## src/rtl/rr_arb4_mux_sched_pkg.sv

```systemverilog
// mux_arb_pkg: shared constants, FSM state type and the one-hot helper for
// the 4-requester round-robin mux scheduler.
//   NREQ    : number of requesters (fixed at 4)
//   SEL_W   : width of the downstream mux select
//   state_t : scheduler state (IDLE = no owner, GRANT = one owner)
//   onehot4 : binary index -> one-hot grant vector
package mux_arb_pkg;

   localparam int NREQ  = 4;
   localparam int SEL_W = 2;

   typedef enum logic {
      IDLE  = 1'b0,
      GRANT = 1'b1
   } state_t;

   function automatic logic [NREQ-1:0] onehot4(input logic [SEL_W-1:0] idx);
      onehot4      = '0;
      onehot4[idx] = 1'b1;
   endfunction

endpackage

```

## src/rtl/rr_arb4_mux_sched_if.sv

```systemverilog
// rr_arb4_mux_sched_if: request/grant bundle between the requesters and the
// scheduler.
//   req     : per-requester level request        (requesters -> scheduler)
//   gnt     : one-hot grant, all-zero when idle  (scheduler -> requesters)
//   sel     : binary owner index for the mux     (scheduler -> mux)
//   busy    : any grant active
//   timeout : one-cycle pulse when a grant is preempted by the hold limit
// Modports: master = requester side, slave = scheduler side.
interface rr_arb4_mux_sched_if;
   import mux_arb_pkg::*;

   logic [NREQ-1:0]  req;
   logic [NREQ-1:0]  gnt;
   logic [SEL_W-1:0] sel;
   logic             busy;
   logic             timeout;

   modport master (output req, input gnt, sel, busy, timeout);
   modport slave  (input req, output gnt, sel, busy, timeout);

endinterface

```

## src/rtl/rr_arb4_mux_sched_pick4.sv

```systemverilog
// rr_pick4: combinational rotate-and-priority search over four requests.
//   i_req      : request vector
//   i_ptr      : index where the search starts (highest priority)
//   i_excl_en  : drop i_excl_idx from the search (used for preemption)
//   i_excl_idx : index to exclude
//   o_any      : some eligible request found
//   o_win      : index of the first eligible request at or after i_ptr
module rr_pick4
   import mux_arb_pkg::*;
(
   input  logic [NREQ-1:0]  i_req,
   input  logic [SEL_W-1:0] i_ptr,
   input  logic             i_excl_en,
   input  logic [SEL_W-1:0] i_excl_idx,
   output logic             o_any,
   output logic [SEL_W-1:0] o_win
);

   logic [SEL_W-1:0] w_idx;

   // Walk ptr, ptr+1, ... with natural 2-bit wrap; first hit wins.
   always_comb begin
      o_any = 1'b0;
      o_win = i_ptr;
      w_idx = i_ptr;
      for (int i = 0; i < NREQ; i++) begin
         w_idx = i_ptr + SEL_W'(i);
         if (!o_any && i_req[w_idx] && !(i_excl_en && (w_idx == i_excl_idx))) begin
            o_any = 1'b1;
            o_win = w_idx;
         end
      end
   end

endmodule

```

## src/rtl/rr_arb4_mux_sched.sv

```systemverilog
// rr_arb4_mux_sched: round-robin owner scheduler in front of a shared 4:1 mux.
// Grants one requester at a time, rotates priority on every new grant and
// preempts an owner that has held the path for MAX_HOLD cycles while others
// wait (MAX_HOLD = 0 disables preemption).
//   clk : rising-edge clock
//   rst : synchronous active-high reset
//   bus : scheduler side of rr_arb4_mux_sched_if (req in; gnt/sel/busy/timeout out)
module rr_arb4_mux_sched #(
   parameter int NREQ     = 4,
   parameter int MAX_HOLD = 8
) (
   input  logic                  clk,
   input  logic                  rst,
   rr_arb4_mux_sched_if.slave    bus
);
   import mux_arb_pkg::*;

   localparam int HCNT_W = (MAX_HOLD == 0) ? 1 : $clog2(MAX_HOLD + 1);
   localparam logic [HCNT_W-1:0] HOLD_MAX = HCNT_W'(MAX_HOLD);
   localparam logic [HCNT_W-1:0] HOLD_ONE = HCNT_W'(1);

   if (NREQ != 4) begin : g_bad_nreq
      $error("rr_arb4_mux_sched: NREQ must be 4");
   end

   state_t            r_state, w_state_nxt;
   logic [3:0]        r_gnt, w_gnt_nxt;
   logic [SEL_W-1:0]  r_sel, w_sel_nxt;
   logic [SEL_W-1:0]  r_ptr, w_ptr_nxt;
   logic [HCNT_W-1:0] r_hold, w_hold_nxt;
   logic              r_timeout, w_timeout_nxt;

   logic              w_keep;
   logic              w_expire;
   logic              w_excl;
   logic              w_any;
   logic [SEL_W-1:0]  w_win;
   logic              w_new;

   // Owner still wants the path / has used up its hold budget.
   assign w_keep   = bus.req[r_sel];
   assign w_expire = (MAX_HOLD != 0) && (r_hold == HOLD_MAX);
   // Only exclude the owner when it would otherwise be re-picked on expiry;
   // on a release its req bit is already low.
   assign w_excl   = (r_state == GRANT) && w_keep && w_expire;

   rr_pick4 u_pick (
      .i_req      (bus.req),
      .i_ptr      (r_ptr),
      .i_excl_en  (w_excl),
      .i_excl_idx (r_sel),
      .o_any      (w_any),
      .o_win      (w_win)
   );

   // State and output registers
   always_ff @(posedge clk) begin
      if (rst) begin
         r_state   <= IDLE;
         r_gnt     <= '0;
         r_sel     <= '0;
         r_ptr     <= '0;
         r_hold    <= '0;
         r_timeout <= 1'b0;
      end else begin
         r_state   <= w_state_nxt;
         r_gnt     <= w_gnt_nxt;
         r_sel     <= w_sel_nxt;
         r_ptr     <= w_ptr_nxt;
         r_hold    <= w_hold_nxt;
         r_timeout <= w_timeout_nxt;
      end
   end

   // Next state
   always_comb begin
      w_state_nxt = r_state;
      case (r_state)
         IDLE:    if (w_any) w_state_nxt = GRANT;
         GRANT:   if (!w_keep && !w_any) w_state_nxt = IDLE;
         default: w_state_nxt = IDLE;
      endcase
   end

   // Next grant / select / pointer / hold counter / timeout
   always_comb begin
      w_gnt_nxt     = r_gnt;
      w_sel_nxt     = r_sel;
      w_ptr_nxt     = r_ptr;
      w_hold_nxt    = r_hold;
      w_timeout_nxt = 1'b0;
      w_new         = 1'b0;
      case (r_state)
         IDLE: begin
            if (w_any) w_new = 1'b1;
         end
         GRANT: begin
            if (!w_keep) begin
               // Release wins over a coincident expiry: no timeout pulse.
               if (w_any) begin
                  w_new = 1'b1;
               end else begin
                  w_gnt_nxt  = '0;
                  w_hold_nxt = '0;
               end
            end else if (!w_expire) begin
               // Unlimited hold parks the counter instead of letting it wrap.
               if (MAX_HOLD != 0) w_hold_nxt = r_hold + HOLD_ONE;
            end else if (w_any) begin
               w_new         = 1'b1;
               w_timeout_nxt = 1'b1;
            end else begin
               // Nobody waiting: owner keeps the path, budget restarts.
               w_hold_nxt = HOLD_ONE;
            end
         end
         default: ;
      endcase
      if (w_new) begin
         w_gnt_nxt  = onehot4(w_win);
         w_sel_nxt  = w_win;
         w_ptr_nxt  = w_win + SEL_W'(1);
         w_hold_nxt = HOLD_ONE;
      end
   end

   assign bus.gnt     = r_gnt;
   assign bus.sel     = r_sel;
   assign bus.busy    = |r_gnt;
   assign bus.timeout = r_timeout;

endmodule

```

## src/flat_wrapper.sv

```systemverilog
// flat-port wrapper written by rule: the top's interface ports become plain ports
module rr_arb4_mux_sched_flat import mux_arb_pkg::*;
#(
   parameter int NREQ     = 4,
   parameter int MAX_HOLD = 8
)
  (clk, rst, bus_req, bus_gnt, bus_sel, bus_busy, bus_timeout);
  rr_arb4_mux_sched_if bus_i ();
  input  logic clk;
  input  logic rst;
  input wire logic [$bits(bus_i.req)-1:0] bus_req;
  output wire logic [$bits(bus_i.gnt)-1:0] bus_gnt;
  output wire logic [$bits(bus_i.sel)-1:0] bus_sel;
  output wire logic [$bits(bus_i.busy)-1:0] bus_busy;
  output wire logic [$bits(bus_i.timeout)-1:0] bus_timeout;
  assign bus_i.req = bus_req;
  assign bus_gnt = bus_i.gnt;
  assign bus_sel = bus_i.sel;
  assign bus_busy = bus_i.busy;
  assign bus_timeout = bus_i.timeout;
  rr_arb4_mux_sched #(.NREQ(NREQ), .MAX_HOLD(MAX_HOLD)) u_core (.clk(clk), .rst(rst), .bus(bus_i));
endmodule
```

## config.mk

```make
export PLATFORM = asap7
export DESIGN_NAME = rr_arb4_mux_sched_flat
export DESIGN_NICKNAME = d
export VERILOG_FILES = /design/src/rtl/rr_arb4_mux_sched_pkg.sv /design/src/rtl/rr_arb4_mux_sched_if.sv /design/src/rtl/rr_arb4_mux_sched_pick4.sv /design/src/rtl/rr_arb4_mux_sched.sv /design/src/flat_wrapper.sv
export SDC_FILE = /design/constraint.sdc
export NUM_CORES = 1
export LEC_CHECK = 0
export BUFFER_PORTS_ARGS = -buffer_cell BUFx2_ASAP7_75t_R
export CAP_MARGIN = 20
export CORE_ASPECT_RATIO = 0.7
export CORE_MARGIN = 0.75
export CORE_UTILIZATION = 29
export CORNER = TC
export CTS_BUF_LIST = BUFx8_ASAP7_75t_R
export CTS_CLUSTER_SIZE = 24
export DETAILED_ROUTE_END_ITERATION = 16
export PLACE_DENSITY = 0.49
export SYNTH_ARGS = -nofsm -noshare
export SYNTH_HDL_FRONTEND = slang
export SYNTH_HIERARCHICAL = 1
export SYNTH_MINIMUM_KEEP_SIZE = 0
export SYNTH_SLANG_ARGS = --single-unit
```

## constraint.sdc

```tcl
# times in ps, capacitances in fF
create_clock -name clk -period 570 [get_ports clk]
set_input_delay 28.5 -clock clk [delete_from_list [all_inputs] [get_ports clk]]
set_output_delay 28.5 -clock clk [all_outputs]
set_load 3 [all_outputs]
```

==> results of run 1 <==
power groups by stage:
stage	logic (uW)	clock network (uW)	registers (uW)
after floorplan	131	0	49.0
after global placement	144	0	49.6
after detailed placement	143	0	49.7
after CTS	144	34.4	48.7
after global routing	151	35.5	49.3
final	143	33.9	48.7
routing by layer:
metal / track usage, % / part of all wire, %
M7: 0 / 0
M6: 0 / 0
M5: 1.14 / 2.0
M4: 1.96 / 8.3
M3: 7.98 / 41
M2: 12.5 / 49
cells in the final DEF, fill, tap and decap left out, types with 3 or more instances in the layout:
| cell | instances |
|---|---|
| INVx1 | 25 |
| OA211x2 | 15 |
| DFFHQNx1 | 14 |
| OR2x2 | 3 |
| AO21x1 | 9 |
| OR4x1 | 3 |
| OR3x1 | 5 |
| AND4x1 | 7 |
| AND2x2 | 3 |
| OA21x2 | 5 |
| BUFx8 | 4 |
| NAND2x1 | 11 |
| AO31x2 | 3 |
| AO221x1 | 3 |
| BUFx2 | 13 |
| AND5x1 | 3 |
| AOI21x1 | 3 |
worst max-delay path, stage by stage, from the launching register on:
cell	delay, ps
DFFHQNx1	66
NAND2x1	20
OA211x2	36
NOR3x1	31
AND2x2	36
AND4x1	21
OR4x2	52
OR2x2	30
AO21x1	25
XNOR2x1	32
INVx1	20
AND5x1	41
AO31x2	26
logic make-up after synthesis:
| group | synth area share [%] |
|---|---|
| and+or+nand+nor | 24.9 |
| xor gates and xnor gates | 5.04 |
| buffers and inverters | 11.1 |
| AOI/OAI and AO/OA | 34.2 |
| DFF | 24.7 |
worst max path at each step:
stage | start | to | slack [ps] | cells after the start
3_5_place_dp | u_core/bus.sel[0] | u_core/bus.gnt[2] | 117 | 12
5_1_grt | u_core/bus.sel[0] | u_core/r_hold[3] | 102 | 10
6_report | u_core/bus.sel[0] | u_core/bus.gnt[2] | 121 | 12
2_1_floorplan | u_core/bus.sel[0] | u_core/bus.gnt[2] | 141 | 12
4_1_cts | u_core/bus.sel[0] | u_core/r_hold[3] | 122 | 10
3_3_place_gp | u_core/bus.sel[0] | u_core/bus.gnt[2] | 119 | 12
area by class of cell:
class / instances / share of cell area [%]
flip-flops and latches: 14 / 21.6
multi-input cells: 92 / 56.0
repair buffers: 13 / 5.02
well taps: 46 / 7.10
clock buffers: 4 / 3.70
inverters: 27 / 6.56
registers in the layout, summed over array words and instances, names as in the netlist:
name / count
u_core/bus.timeout: 1
u_core/r_ptr: 2
u_core/r_hold: 4
u_core/bus.sel: 2
u_core/r_state: 1
u_core/bus.gnt: 4
per-stage QoR:
step	hold WS [ps]	cells	util (%)	area, um^2
2_1_floorplan	41.0	139	-	16.5
3_3_place_gp	66.6	192	32.7	18.2
3_5_place_dp	66.7	192	32.7	18.2
4_1_cts	19.4	196	33.9	18.9
5_1_grt	22.1	196	33.9	18.9
6_report	19.7	196	33.9	18.9
==> flow_metrics.py, run 1 <==
metrics = {
    "layout": {
        "nFillCells": 265,
        "nets": 157,
        "area_growth_pct": 14.5,
        "seq_area_um2": 4.08,
        "drive_above_1_share_pct": 35.3,
        "n_antenna_cell": 0,
        "multi_input_area_um2": 10.6,
    },
    "pwr": {
        "clkPwrFrac_pct": 15.0,
        "switchingPower_uw": 94.6,
        "internal-power_uw": 131,
        "ir_drop_uv": 2870,
        "p_leak_uw": 0.0147,
        "p_sw_share_pct": 41.9,
        "total_power_uw": 226,
        "powerDensity_mw_per_mm2": 12000,
        "power_frac_comb_pct": 63.4,
        "power.share.sequential_pct": 21.5,
    },
    "route": {
        "drt_pass1_iterations": 4,
        "m2_length_um": 147,
        "vias": 1267,
        "wl_m3_um": 123,
        "wl_per_cell_um": 1.54,
        "wl_m4_um": 25,
        "via_per_inst": 6.46,
        "drc": 0,
        "drtAntennaViolNets": 0,
        "wirelength_um": 302,
        "initialDrtViolationCount": 27,
    },
    "die": {
        "io_pins": 14,
        "start_util_pct": 29.7,
        "fp.dieW_um": 10.5,
        "die_h_um": 7.81,
        "core_um2": 55.7,
        "rows": 23,
        "die_area_um2": 82.1,
    },
    "critical_path": {
        "path_class": "reg -> reg",
        "r2r_start": "u_core/bus.sel[0]",
        "reg2reg_depth": 12,
        "cp-start-kind": "register",
        "reg2reg_slack_ps": 121,
        "regToRegEndpoint": "u_core/bus.gnt[2]",
        "endpoint_kind": "register",
        "arrival_ps": 481,
        "worstPathRequired_ps": 602,
        "path_max_fanout": 6,
    },
    "placement": {
        "dpl_worst_slack_ps": 117,
        "port_buffers": 13,
        "dp_hpwl_um": 239,
        "gp_congestion": 0.518,
    },
    "worst_hold_path": {
        "hold_start": "rst",
        "min_path_cells": 3,
        "min_path_type": "in -> reg",
        "holdPathEnd": "u_core/bus.gnt[0]",
    },
    "synthesis": {
        "yosysTopAreaCell": "DFFHQNx1",
        "synthCells": 139,
        "synth-warning-count": 34,
        "synth_ff_type": "DFFHQNx1",
        "synth_common_cells": "25 x INVx1, 15 x OA211x2, 14 x DFFHQNx1",
        "ys_types": 33,
        "syn_area_per_cell_um2": 0.119,
        "synthTopCellsByArea": "DFFHQNx1 25%, OA211x2 11%, INVx1 6.6%",
        "synth_seq_cells": 14,
        "yosysMostFrequentCell": "INVx1",
        "synth_fp_nets": 145,
        "netlist_area_um2": 16.5,
        "synth.top_cell.area_share_pct": 24.7,
        "synth-seq-area-share_pct": 24.7,
        "ys_async_sr_fraction_pct": 0,
    },
    "timing": {
        "fmax_mhz": 2230,
        "rsz0062_at_grt": "no",
        "hold_viol_final": 0,
        "tightestPinTransition_ps": 160,
        "fin_crit_sh_pct": 78.7,
        "fin_skew_ps": 1.09,
        "slew_violations": 0,
        "setup_viol": 0,
        "setup_ws_ps": 121,
        "min_period_ps": 449,
        "finalSetupTns_ps": 0,
        "slew-limit-headroom_pct": 50.1,
    },
    "clock_tree": {
        "cts_resized": 0,
        "numCtsBuffers": 3,
        "cts_tree": "built",
        "clk_latency_ps": 43,
        "clkTransAtPathRegs_ps": 13,
        "postCtsSetupRepairBufs": 0,
        "cts-root-buf": "BUFx8",
        "cts_hold_buf": 0,
        "cts_buffer_depth": 2,
        "cts_sinks": 14,
        "htreeDepth": 1,
    },
    "grt": {
        "grt_overflow": 0,
        "grt_max_degree": 20,
        "grt_pass1_wl_um": 508,
        "track_usage_pct": 4.84,
        "first_global_vias": 1129,
    },
    "run_status": {
        "status": "completed",
    },
    "job": {
        "maxCapViolCount": 0,
    },
}
No activity file was read; power rests on OpenSTA's default activity.
==> inputs of run 2 (changes only) <==
==> constraint.sdc (replaced) <==
# times in ps, capacitances in fF
create_clock -name clk -period 440 [get_ports clk]
set_input_delay 22 -clock clk [delete_from_list [all_inputs] [get_ports clk]]
set_output_delay 22 -clock clk [all_outputs]
set_load 3 [all_outputs]
==> flow_metrics.py, run 2 (synthesis gave the netlist of run 1 again) <==
metrics = {
    "critical_path": {
        "arrival_ps": 458,
        "path_max_fanout": 6,
        "cp-start-kind": "register",
        "path_class": "reg -> reg",
        "endpoint_kind": "register",
        "reg2reg_depth": 12,
        "worstPathRequired_ps": 473,
    },
    "clock_tree": {
        "cts_hold_buf": 0,
        "cts_tree": "built",
        "clk_latency_ps": 43,
        "clkTransAtPathRegs_ps": 13,
        "cts-root-buf": "BUFx8",
        "htreeDepth": 1,
        "postCtsSetupRepairBufs": 0,
        "cts_resized": 0,
        "cts_sinks": 14,
        "numCtsBuffers": 3,
        "cts_buffer_depth": 2,
    },
    "die": {
        "start_util_pct": 29.7,
        "fp.dieW_um": 10.5,
        "die_h_um": 7.81,
        "io_pins": 14,
        "core_um2": 55.7,
        "rows": 23,
        "die_area_um2": 82.1,
    },
    "timing": {
        "slew-limit-headroom_pct": 65.1,
        "slew_violations": 0,
        "rsz0062_at_grt": "no",
        "fmax_mhz": 2350,
        "hold_viol_final": 0,
        "finalSetupTns_ps": 0,
        "fin_skew_ps": 1.22,
        "setup_viol": 0,
        "min_period_ps": 425,
        "tightestPinTransition_ps": 112,
        "fin_crit_sh_pct": 96.6,
    },
    "placement": {
        "dpl.cell_count": 197,
        "port_buffers": 13,
        "gp_congestion": 0.521,
        "dp_hpwl_um": 245,
    },
    "grt": {
        "track_usage_pct": 4.81,
        "grt_max_degree": 15,
        "grt_busiest_layer": "M2",
        "grt_pass1_wl_um": 503,
        "grt_util_m2_pct": 12.3,
        "globalRoutem4Util_pct": 2.11,
        "grt_overflow": 0,
        "first_global_vias": 1138,
        "use_m3_pct": 8.14,
    },
    "route": {
        "vias": 1312,
        "drtAntennaViolNets": 0,
        "drt_pass1_iterations": 4,
        "initialDrtViolationCount": 44,
        "drc": 0,
        "wl_per_cell_um": 1.56,
        "wirelength_um": 315,
        "via_per_inst": 6.50,
    },
    "worst_hold_path": {
        "min_path_type": "in -> reg",
        "min_path_cells": 3,
    },
    "pwr": {
        "internal-power_uw": 180,
        "clkPwrFrac_pct": 14.5,
        "ir_drop_uv": 4520,
        "power.share.sequential_pct": 20.6,
        "powerDensity_mw_per_mm2": 15700,
        "p_leak_uw": 0.0156,
        "p_sw_share_pct": 41.2,
        "switchingPower_uw": 126,
        "power_frac_comb_pct": 65.0,
    },
    "layout": {
        "final_common_cell": "INVx1",
        "layout.cells.non_filler": 202,
        "n_antenna_cell": 0,
        "final_cell_mix": "25 x INVx1, 15 x OA211x2, 14 x DFFHQNx1",
        "fin_util_pct": 35.0,
        "nets": 163,
        "drive_above_1_share_pct": 37.8,
        "nFillCells": 276,
        "area_growth_pct": 18.0,
    },
    "job": {
        "maxCapViolCount": 0,
    },
    "run_status": {
        "status": "completed",
    },
}
run 2: cell type report:
| type | instances | area (um^2) | area share [%] |
|---|---|---|---|
| inverter | 27 | 1.24 | 6.36 |
| clock buffer | 4 | 0.700 | 3.59 |
| tap | 46 | 1.34 | 6.89 |
| timing repair buffer | 19 | 1.53 | 7.86 |
| sequential | 14 | 4.08 | 21.0 |
| multi-input combinational | 92 | 10.6 | 54.3 |
run 2: per-stage QoR:
step	instance area [um^2]	power (uW)	worst slack (ps)	hold WS, ps
floorplan	16.5	233	10.6	34.5
global placement	18.7	258	16.9	60.4
detailed placement	18.7	258	9.69	60.8
CTS	19.4	302	14.7	13.2
global route	19.5	319	1.34	16.0
finish	19.5	307	15.0	14.0
run 2: power groups by stage:
| stage | registers (uW) | logic [uW] | clock network (uW) |
|---|---|---|---|
| global route | 64.0 | 209 | 45.9 |
| finish | 63.1 | 199 | 44.3 |
| CTS | 63.3 | 194 | 44.7 |
| floorplan | 63.5 | 169 | 0 |
| global placement | 64.2 | 194 | 0 |
| detailed placement | 64.5 | 194 | 0 |
run 2: final timing paths:
check	startpoint	end	slack, ps
worst max register to register	u_core/bus.sel[0]	u_core/bus.gnt[2]	15
worst min-delay path	rst	u_core/bus.gnt[0]	14
worst max-delay path	u_core/bus.sel[0]	u_core/bus.gnt[2]	15
worst min register to register	u_core/bus.gnt[2]	u_core/bus.gnt[2]	69
run 2: worst max-delay path, stage by stage, from the launching register on:
cell,delay (ps)
DFFHQNx1,66
NAND2x1,20
OA211x2,36
NOR3x1,20
AND2x2,29
AND4x1,20
OR4x2,50
OR2x2,30
AO21x1,25
XNOR2x1,31
INVx1,18
AND5x1,41
AO31x2,25
run 2: layer usage:
| layer | up-vias | routed length [um] |
|---|---|---|
| M1 | 531 | - |
| M2 | 714 | 149 |
| M3 | 61 | 135 |
| M4 | 6 | 24 |
| M5 | 0 | 5 |
| M6 | 0 | 0 |
| M7 | - | 0 |
